File: config.mk
export PLATFORM = ihp-sg13g2
export DESIGN_NAME = updw_monitor
export DESIGN_NICKNAME = d
export VERILOG_FILES = /design/src/rtl/updw_pkg.sv /design/src/rtl/updw_next_expect.sv /design/src/rtl/updw_monitor.sv
export SDC_FILE = /design/constraint.sdc
export NUM_CORES = 1
export LEC_CHECK = 0
export BUFFER_PORTS_ARGS = -buffer_cell sg13g2_buf_4
export CAP_MARGIN = 40
export CORE_ASPECT_RATIO = 0.6
export CORE_UTILIZATION = 40
export CTS_CLUSTER_DIAMETER = 200
export DETAILED_ROUTE_END_ITERATION = 12
export GPL_TIMING_DRIVEN = 0
export SYNTH_ARGS = -nofsm -noshare
export SYNTH_HDL_FRONTEND = slang
export SYNTH_SLANG_ARGS = --single-unit
File: constraint.sdc
create_clock -name clk -period 1.99 [get_ports clk]
set_clock_uncertainty 0.15 [all_clocks]
set_input_delay 0.199 -clock clk [delete_from_list [all_inputs] [get_ports clk]]
set_output_delay 0.199 -clock clk [all_outputs]
set_load 0.1 [all_outputs]
File: src/rtl/updw_pkg.sv
// updw_pkg: shared state encoding and count limits for the up/down counter monitor
package updw_pkg;
  typedef enum logic [1:0] {S_IDLE, S_FIRST, S_LOCKED} state_t;
  localparam int COUNT_W = 3;
  localparam logic [COUNT_W-1:0] COUNT_MAX = 3'd7;
  localparam logic [COUNT_W-1:0] COUNT_MIN = 3'd0;
endpackage

File: src/rtl/updw_next_expect.sv
// updw_next_expect: predicts the next triangle-counter value and direction
// last: previously accepted sample; dir: current direction (1=up)
// expected: value the next sample must carry; next_dir: direction after accepting it
module updw_next_expect
  import updw_pkg::*;
(
  input  logic [COUNT_W-1:0] last,
  input  logic               dir,
  output logic [COUNT_W-1:0] expected,
  output logic               next_dir
);
  always_comb begin
    expected = dir ? (last == COUNT_MAX ? last - 3'd1 : last + 3'd1)
                   : (last == COUNT_MIN ? last + 3'd1 : last - 3'd1);
    next_dir = dir ? last != COUNT_MAX : last == COUNT_MIN;
  end
endmodule

File: src/rtl/updw_monitor.sv
// updw_monitor: locks onto a 3-bit triangle count stream and flags/counts deviations
// in:  clk, reset_n (async, active-low), valid, count_in, clear (sync, counters/error only)
// out: locked, dir, error (sticky), err_count (saturating), period_count (wrapping),
//      peak/trough (one-cycle pulses on accepted 7/0 while locked)
module updw_monitor
  import updw_pkg::*;
#(
  parameter int PERIOD_W = 8,
  parameter int ERRCNT_W = 8
) (
  input  logic                clk,
  input  logic                reset_n,
  input  logic                valid,
  input  logic [COUNT_W-1:0]  count_in,
  input  logic                clear,
  output logic                locked,
  output logic                dir,
  output logic                error,
  output logic [ERRCNT_W-1:0] err_count,
  output logic [PERIOD_W-1:0] period_count,
  output logic                peak,
  output logic                trough
);
  state_t state, state_d;
  logic [COUNT_W-1:0] last, last_d, expected;
  logic next_dir, dir_d, locked_d, error_d, peak_d, trough_d;
  logic [ERRCNT_W-1:0] err_d;
  logic [PERIOD_W-1:0] per_d;
  updw_next_expect u_next (.last, .dir, .expected, .next_dir);
  always_ff @(posedge clk or negedge reset_n)
    if (!reset_n) begin
      state        <= S_IDLE;
      last         <= '0;
      dir          <= 1'b0;
      locked       <= 1'b0;
      error        <= 1'b0;
      err_count    <= '0;
      period_count <= '0;
      peak         <= 1'b0;
      trough       <= 1'b0;
    end else begin
      state        <= state_d;
      last         <= last_d;
      dir          <= dir_d;
      locked       <= locked_d;
      error        <= error_d;
      err_count    <= err_d;
      period_count <= per_d;
      peak         <= peak_d;
      trough       <= trough_d;
    end
  always_comb begin
    state_d  = state;
    last_d   = last;
    dir_d    = dir;
    locked_d = locked;
    error_d  = error;
    err_d    = err_count;
    per_d    = period_count;
    peak_d   = 1'b0;
    trough_d = 1'b0;
    if (valid) begin
      last_d = count_in;
      case (state)
        S_IDLE: state_d = S_FIRST;
        S_FIRST:
          if (count_in == last + 3'd1 && last != COUNT_MAX) begin
            dir_d    = 1'b1;
            locked_d = 1'b1;
            state_d  = S_LOCKED;
          end else if (count_in == last - 3'd1 && last != COUNT_MIN) begin
            dir_d    = 1'b0;
            locked_d = 1'b1;
            state_d  = S_LOCKED;
          end
        S_LOCKED:
          if (count_in == expected) begin
            dir_d    = next_dir;
            peak_d   = count_in == COUNT_MAX;
            trough_d = count_in == COUNT_MIN;
            per_d    = count_in == COUNT_MIN ? period_count + 1'b1 : period_count;
          end else begin
            error_d  = 1'b1;
            err_d    = &err_count ? err_count : err_count + 1'b1;
            locked_d = 1'b0;
            state_d  = S_FIRST;
          end
        default: state_d = S_IDLE;
      endcase
    end
    // clear overrides any same-cycle mismatch or trough update
    if (clear) begin
      error_d = 1'b0;
      err_d   = '0;
      per_d   = '0;
    end
  end
endmodule

# Word level (Yosys, flattened, before mapping)

Cells that the tools add are included.
W data, S select, Z words.

Input bits: 7
Output and inout bits: 21
Logic and storage cells: 80
Register bits: 26

Reductions and logical operators: 18
Mux-type cells: 36
Equality and inequality tests: 13
$add $sub $neg: 4

Operators with widths:

| cell                  | number |
|---|---|
| $mux W8               | 10 |
| $mux W1               | 17 |
| $add A8 B1 Y8 const B | 2 |
| $reduce_and A4 Y1     | 4 |
| $reduce_bool A2 Y1    | 5 |
| $eq A3 B3 Y1          | 3 |
| $mux W3               | 3 |
| $ne A2 B2 Y1 const B  | 4 |
| $reduce_and A8 Y1     | 1 |
| $eq A3 B3 Y1 const B  | 2 |
| $logic_not A3 Y1      | 2 |
| $mux W2               | 3 |
| $ne A3 B3 Y1 const B  | 2 |
| $pmux W2 S3           | 1 |
| $reduce_and A3 Y1     | 2 |
| $pmux W1 S2           | 2 |
| $add A3 B1 Y3 const B | 1 |
| $reduce_bool A3 Y1    | 1 |
| $sub A3 B1 Y3 const B | 1 |
| $eq A2 B1 Y1 const B  | 1 |
| $eq A2 B2 Y1 const B  | 1 |
| $logic_and A1 B1 Y1   | 2 |
| $logic_not A2 Y1      | 1 |

# Depth between registers and ports, before layout

Depth in word-level cells: 8
Mapped depth: 9
Depth with buffers taken out: 6

# Modules after synthesis

A second synthesis with hierarchy kept.

Cells, all modules: 171
Area total of the unflattened synthesis: 2696.0 µm²

By module, submodules not included:

| module           | instances | area each (µm²) | sequential area each (µm²) | cells each |
|---|---|---|---|---|
| updw_monitor     | 1         | 2579.9          | 1273.7                     | 157 |
| updw_next_expect | 1         | 116.1           | 0.0                        | 14 |

# Worst setup path after synthesis

OpenSTA, ideal clock, no wires.

Path kind: register to register
Start: register dir
End: register dir
Stages on the path, launching flop included: 10
Library setup time: 0.118 ns
Setup slack: 0.191 ns
Data required time: 1.722 ns
Clock period less this slack: 1.799 ns
Arrival time: 1.532 ns
Buffers on the path: 3
Cell sequence: dfrbpq_1 buf_2 inv_1 a22oi_1 a21o_1 nand4_1 buf_2 buf_4 a221oi_1 and3_1

Word-level cells in the longest chain between the ends: 4
Elaborated cells between the ends (all ways): 7
Those cells by class: eq/ne (2); mux (4); reduce/logical (1)

Ends and longest elaborated chain:

| item                               | line                   | source |
|---|---|---|
| start, declared                    | updw_monitor.sv:17     | `output logic dir,` |
| start signal, assigned             | updw_monitor.sv:44     | `dir <= dir_d;` |
| $mux W3                            | updw_next_expect.sv:13 | `expected = dir ? (last == COUNT_MAX ? last - 3'd1 : last + 3'd1)` |
| $eq A3 B3 Y1                       | updw_monitor.sv:77     | `if (count_in == expected) begin` |
| $ne A2 B2 Y1 (no source line)      | n/a                    |  |
| $reduce_and A4 Y1 (no source line) | n/a                    |  |

Parallel ways exist; a longest one is shown, timed or not. The select of a mux whose other input is x is not followed.
A chain may end at the register's enable or synchronous reset.

# Final worst setup path

Start: register last[0]
End: register dir

Word-level cells in the longest chain between the ends: 6
Elaborated cells between the ends (all ways): 21
Those cells by class: add/sub (2); eq/ne (7); mux (7); reduce/logical (5)

Ends and longest elaborated chain:

| item                                        | line                                                               | source |
|---|---|---|
| start, declared                             | updw_monitor.sv:25                                                 | `logic [COUNT_W-1:0] last, last_d, expected;` |
| start signal, assigned                      | updw_monitor.sv:43                                                 | `last <= last_d;` |
| $sub A3 B1 Y3, or another cell as far along | updw_next_expect.sv:13, updw_next_expect.sv:14, updw_monitor.sv:71 |  |
| $mux W3 (on tied branches)                  | updw_next_expect.sv:14, updw_next_expect.sv:13                     |  |
| $mux W3                                     | updw_next_expect.sv:13                                             |  |
| $eq A3 B3 Y1                                | updw_monitor.sv:77                                                 |  |
| $ne A2 B2 Y1 (no source line)               | n/a                                                                |  |
| $reduce_and A4 Y1 (no source line)          | n/a                                                                |  |

Parallel ways exist; a longest one is shown, timed or not. The select of a mux whose other input is x is not followed.

==> impl_metrics.xml <==
<?xml version="1.0" encoding="UTF-8"?>
<metrics>
  <group name="clock_tree">
    <metric name="h-tree-depth" unit="">2</metric>
    <metric name="cts.path.max_buffers" unit="">2</metric>
    <metric name="cts_tree" unit="">done</metric>
    <metric name="clock_pin_slew_on_the_worst_setup_and_hold_paths" unit="ns">0.05</metric>
    <metric name="insertion_delay" unit="ns">0.20</metric>
    <metric name="holdBufCountCts" unit="">0</metric>
    <metric name="clock_tree_sinks" unit="">26</metric>
    <metric name="clock_buffer_count_from_cts" unit="">5</metric>
    <metric name="ctsRootBufferMaster" unit="">sg13g2_buf_4</metric>
  </group>
  <group name="route">
    <metric name="drc_errors" unit="">0</metric>
    <metric name="antenna_left" unit="">0</metric>
    <metric name="num_vias" unit="">1610</metric>
    <metric name="first_iter_violations" unit="">122</metric>
    <metric name="drt-total-wl" unit="um">6340</metric>
    <metric name="route.detailed.vias_per_inst" unit="">6.41</metric>
    <metric name="first_pass_iters" unit="">4</metric>
    <metric name="wire_per_inst" unit="um">25.2</metric>
  </group>
  <group name="floorplan">
    <metric name="die_area" unit="um^2">15200</metric>
    <metric name="pin_count" unit="">28</metric>
    <metric name="floorplan.tapcells" unit="">0</metric>
    <metric name="core_area" unit="um^2">7220</metric>
    <metric name="initial_core_util" unit="">0.422</metric>
    <metric name="row_count" unit="">17</metric>
    <metric name="floorplan.die.height" unit="um">103</metric>
    <metric name="chipWidth" unit="um">148</metric>
  </group>
  <group name="yosys">
    <metric name="muxShareOfSynthArea" unit="">0.0786</metric>
    <metric name="synth.area.top_cells" unit="">sg13g2_dfrbpq_1 (42%), sg13g2_mux2_1 (6.6%), sg13g2_nor2b_1 (6.0%)</metric>
    <metric name="syn-num-nets" unit="">208</metric>
    <metric name="syn-cell-area" unit="um^2">3050</metric>
    <metric name="synth_xor_area_frac" unit="">0.00477</metric>
    <metric name="synth.distinct_cells" unit="">30</metric>
    <metric name="synthesis.area_per_instance" unit="um^2">15.2</metric>
    <metric name="post_synth_inst_count" unit="">201</metric>
    <metric name="synth_comb_area_leader" unit="">simple AND/OR/NAND/NOR gates</metric>
    <metric name="synth.top_cell.area_share" unit="">0.418</metric>
    <metric name="ys_ff_latch" unit="">26</metric>
    <metric name="synth_compound_area_frac" unit="">0.106</metric>
    <metric name="synth_area_leader_cell" unit="">sg13g2_dfrbpq_1</metric>
    <metric name="yosysSeqAreaShare" unit="">0.418</metric>
    <metric name="synth_simple_gate_area_share" unit="">0.316</metric>
    <metric name="yosys_warnings" unit="">1</metric>
  </group>
  <group name="pwr">
    <metric name="finalPower" unit="mW">1.46</metric>
    <metric name="switching_share" unit="">0.290</metric>
    <metric name="max-vdd-ir-drop" unit="mV">3.45</metric>
    <metric name="netSwitchingPower" unit="uW">424</metric>
    <metric name="p_int" unit="mW">1.04</metric>
    <metric name="clock_power_share" unit="">0.147</metric>
    <metric name="power.density_cell_area" unit="nW/um^2">400</metric>
    <metric name="power_frac_comb" unit="">0.305</metric>
    <metric name="power.share.sequential" unit="">0.548</metric>
    <metric name="power_leakage" unit="nW">242</metric>
  </group>
  <group name="global_routing">
    <metric name="grt_max_degree" unit="">9</metric>
    <metric name="grt_antenna_before_repair" unit="">0</metric>
    <metric name="grt_util_all_layers" unit="">0.0603</metric>
    <metric name="grt_pass1_wl" unit="um">10500</metric>
    <metric name="grt_pass1_vias" unit="">1721</metric>
    <metric name="globalRoute.totalOverflow" unit="">0</metric>
  </group>
  <group name="status">
    <metric name="outcome" unit="">completed</metric>
  </group>
  <group name="setup_path">
    <metric name="timing.critical_path.cells" unit="">buf_2, buf_2, and2_2, a22oi_1, a21o_1, nand4_1, buf_2, buf_4, buf_4, buf_4, a221oi_1, and3_1</metric>
    <metric name="timing.setup.critical_path_class" unit="">reg -&gt; reg</metric>
    <metric name="endpoint_kind" unit="">register</metric>
    <metric name="arrival" unit="ns">1.78</metric>
    <metric name="cp-start-kind" unit="">register</metric>
    <metric name="critical_path.n_buffers_inverters" unit="">6</metric>
    <metric name="crit_path_top_delay_cell" unit="">sg13g2_dfrbpq_2</metric>
    <metric name="slowest_stage_delay_on_critical_path" unit="ns">0.21</metric>
    <metric name="crit_required" unit="ns">1.92</metric>
    <metric name="cp_top_family" unit="">buffers and inverters</metric>
    <metric name="critical_path_peak_fanout" unit="">8</metric>
  </group>
  <group name="timing">
    <metric name="setup_viol" unit="">0</metric>
    <metric name="timing_max_transition_violations_final" unit="">0</metric>
    <metric name="setup_repair_after_global_routing_missed_its_margin" unit="">no</metric>
    <metric name="tightestPinTransition" unit="ns">0.406</metric>
    <metric name="totalNegativeSetupSlack" unit="ns">0</metric>
    <metric name="max_fanout_violation_count" unit="">0</metric>
    <metric name="slew-limit-headroom" unit="">0.838</metric>
    <metric name="hold_viol_final" unit="">0</metric>
    <metric name="final.min_clock_period" unit="ns">1.85</metric>
    <metric name="max_freq" unit="GHz">0.541</metric>
    <metric name="final_min_period_over_clock_period" unit="">0.928</metric>
    <metric name="timing.final.ws_setup" unit="ns">0.143</metric>
    <metric name="fin_worst_hold_slack" unit="ns">0.0426</metric>
  </group>
  <group name="placed_design">
    <metric name="dpl-instance-area" unit="um^2">3530</metric>
    <metric name="hpwl" unit="um">5040</metric>
    <metric name="gpl.final_weighted_congestion" unit="">0.482</metric>
    <metric name="io_port_bufs" unit="">25</metric>
    <metric name="place_ws" unit="ns">-0.122</metric>
    <metric name="post-place-cells" unit="">242</metric>
  </group>
  <group name="cells_and_area">
    <metric name="fin_cells" unit="">251</metric>
    <metric name="area_growth_syn_to_fin" unit="%">19.9</metric>
    <metric name="antenna-diode-count" unit="">0</metric>
    <metric name="commonest_non_fill_non_tap_cell_in_the_layout" unit="">sg13g2_buf_4</metric>
    <metric name="post-route-cell-area" unit="um^2">3650</metric>
    <metric name="layout-drive-gt1-share" unit="">0.199</metric>
    <metric name="final_util" unit="">0.506</metric>
    <metric name="nets" unit="">258</metric>
    <metric name="layout_common_cells" unit="">sg13g2_buf_4 (33), sg13g2_dfrbpq_1 (25), sg13g2_nor2_1 (21), sg13g2_nor2b_1 (19), sg13g2_inv_1 (19)</metric>
  </group>
  <group name="min_path">
    <metric name="timing.hold.worst.class" unit="">in -&gt; reg</metric>
  </group>
  <group name="job">
    <metric name="number_of_violations_of_the_max_capacitance_limit" unit="">0</metric>
  </group>
</metrics>
power groups by stage:
stage	Sequential, mW	Clock, mW	Combinational, mW
after global placement	0.811	0	0.406
after global routing	0.803	0.245	0.485
after detailed placement	0.810	0	0.429
final	0.800	0.215	0.446
after CTS	0.800	0.222	0.433
after floorplan	0.888	0	0.223
tightest hold or removal path, delay by kind of cell:
family	cells	cell delay (ns)
buf+inv	1	0.08
simple gates	1	0.04
compound gates	1	0.04
final timing paths:
kind | startpoint | end | slack [ns] | depth (start not counted)
max | last[0] | dir | 0.14 | 12
min | count_in[1] | last[1] | 0.04 | 3
max in group asynchronous | reset_n | peak | 1.13 | 3
min in group asynchronous | reset_n | state[1] | 0.18 | 2
max reg2reg | last[0] | dir | 0.14 | 12
min reg2reg | error | error | 0.15 | 2
state kept, by name (all words and copies together), names as in the netlist:
name / count
period_count: 8
error: 1
state: 2
trough: 1
dir: 1
peak: 1
last: 3
locked: 1
err_count: 8
cell type report:
class                           count  area [um^2]
Sequential cell                    26         1280
Clock inverter                      2         10.9
Inverter                           17         92.5
Timing Repair Buffer               43          515
Buffer                             12          142
Fill cell                         424         3570
Multi-Input combinational cell    146         1540
Clock buffer                        5         72.6
Yosys cell counts:
master,n
sg13g2_nand3_1,16
sg13g2_or3_1,1
sg13g2_inv_1,17
sg13g2_or4_1,2
sg13g2_a21oi_1,10
sg13g2_nand2_1,7
sg13g2_a21o_1,3
sg13g2_and3_1,4
sg13g2_buf_1,5
sg13g2_nand4_1,9
sg13g2_buf_16,1
sg13g2_mux2_1,11
sg13g2_a22oi_1,5
sg13g2_or2_2,1
sg13g2_nor4_2,1
sg13g2_nor3_1,5
sg13g2_nor2b_1,20
sg13g2_and2_1,5
sg13g2_buf_2,5
sg13g2_nand2b_1,1
sg13g2_o21ai_1,9
sg13g2_xnor2_1,1
sg13g2_mux2_2,2
sg13g2_dfrbpq_1,26
sg13g2_and4_1,6
sg13g2_nor2_1,21
sg13g2_a221oi_1,4
sg13g2_or2_1,1
sg13g2_nand3b_1,1
sg13g2_buf_4,1
kinds of logic (layout without fill, tap and decap cells):
| kind of cell | after synthesis | in the layout |
|---|---|---|
| AOI/OAI and AO/OA | 31 | 31 |
| xor gates and xnor gates | 1 | 1 |
| buffers and inverters | 29 | 79 |
| DFF | 26 | 26 |
| muxes | 13 | 13 |
| and+or+nand+nor | 101 | 101 |
timing repair:
action	in CTS	in global routing
pin swaps	0	3
setup buffers	0	2
setup endpoints to repair	7	6
gates resized for setup	5	6
metal layers:
| layer | wire length (um) | part of all wire | global-route usage |
|---|---|---|---|
| Metal4 | 115 | 0.018 | 0.00121 |
| Metal5 | 0 | 0 | 0 |
| Metal3 | 3540 | 0.56 | 0.121 |
| Metal2 | 2680 | 0.42 | 0.118 |
(Power assumes the default switching activity.)
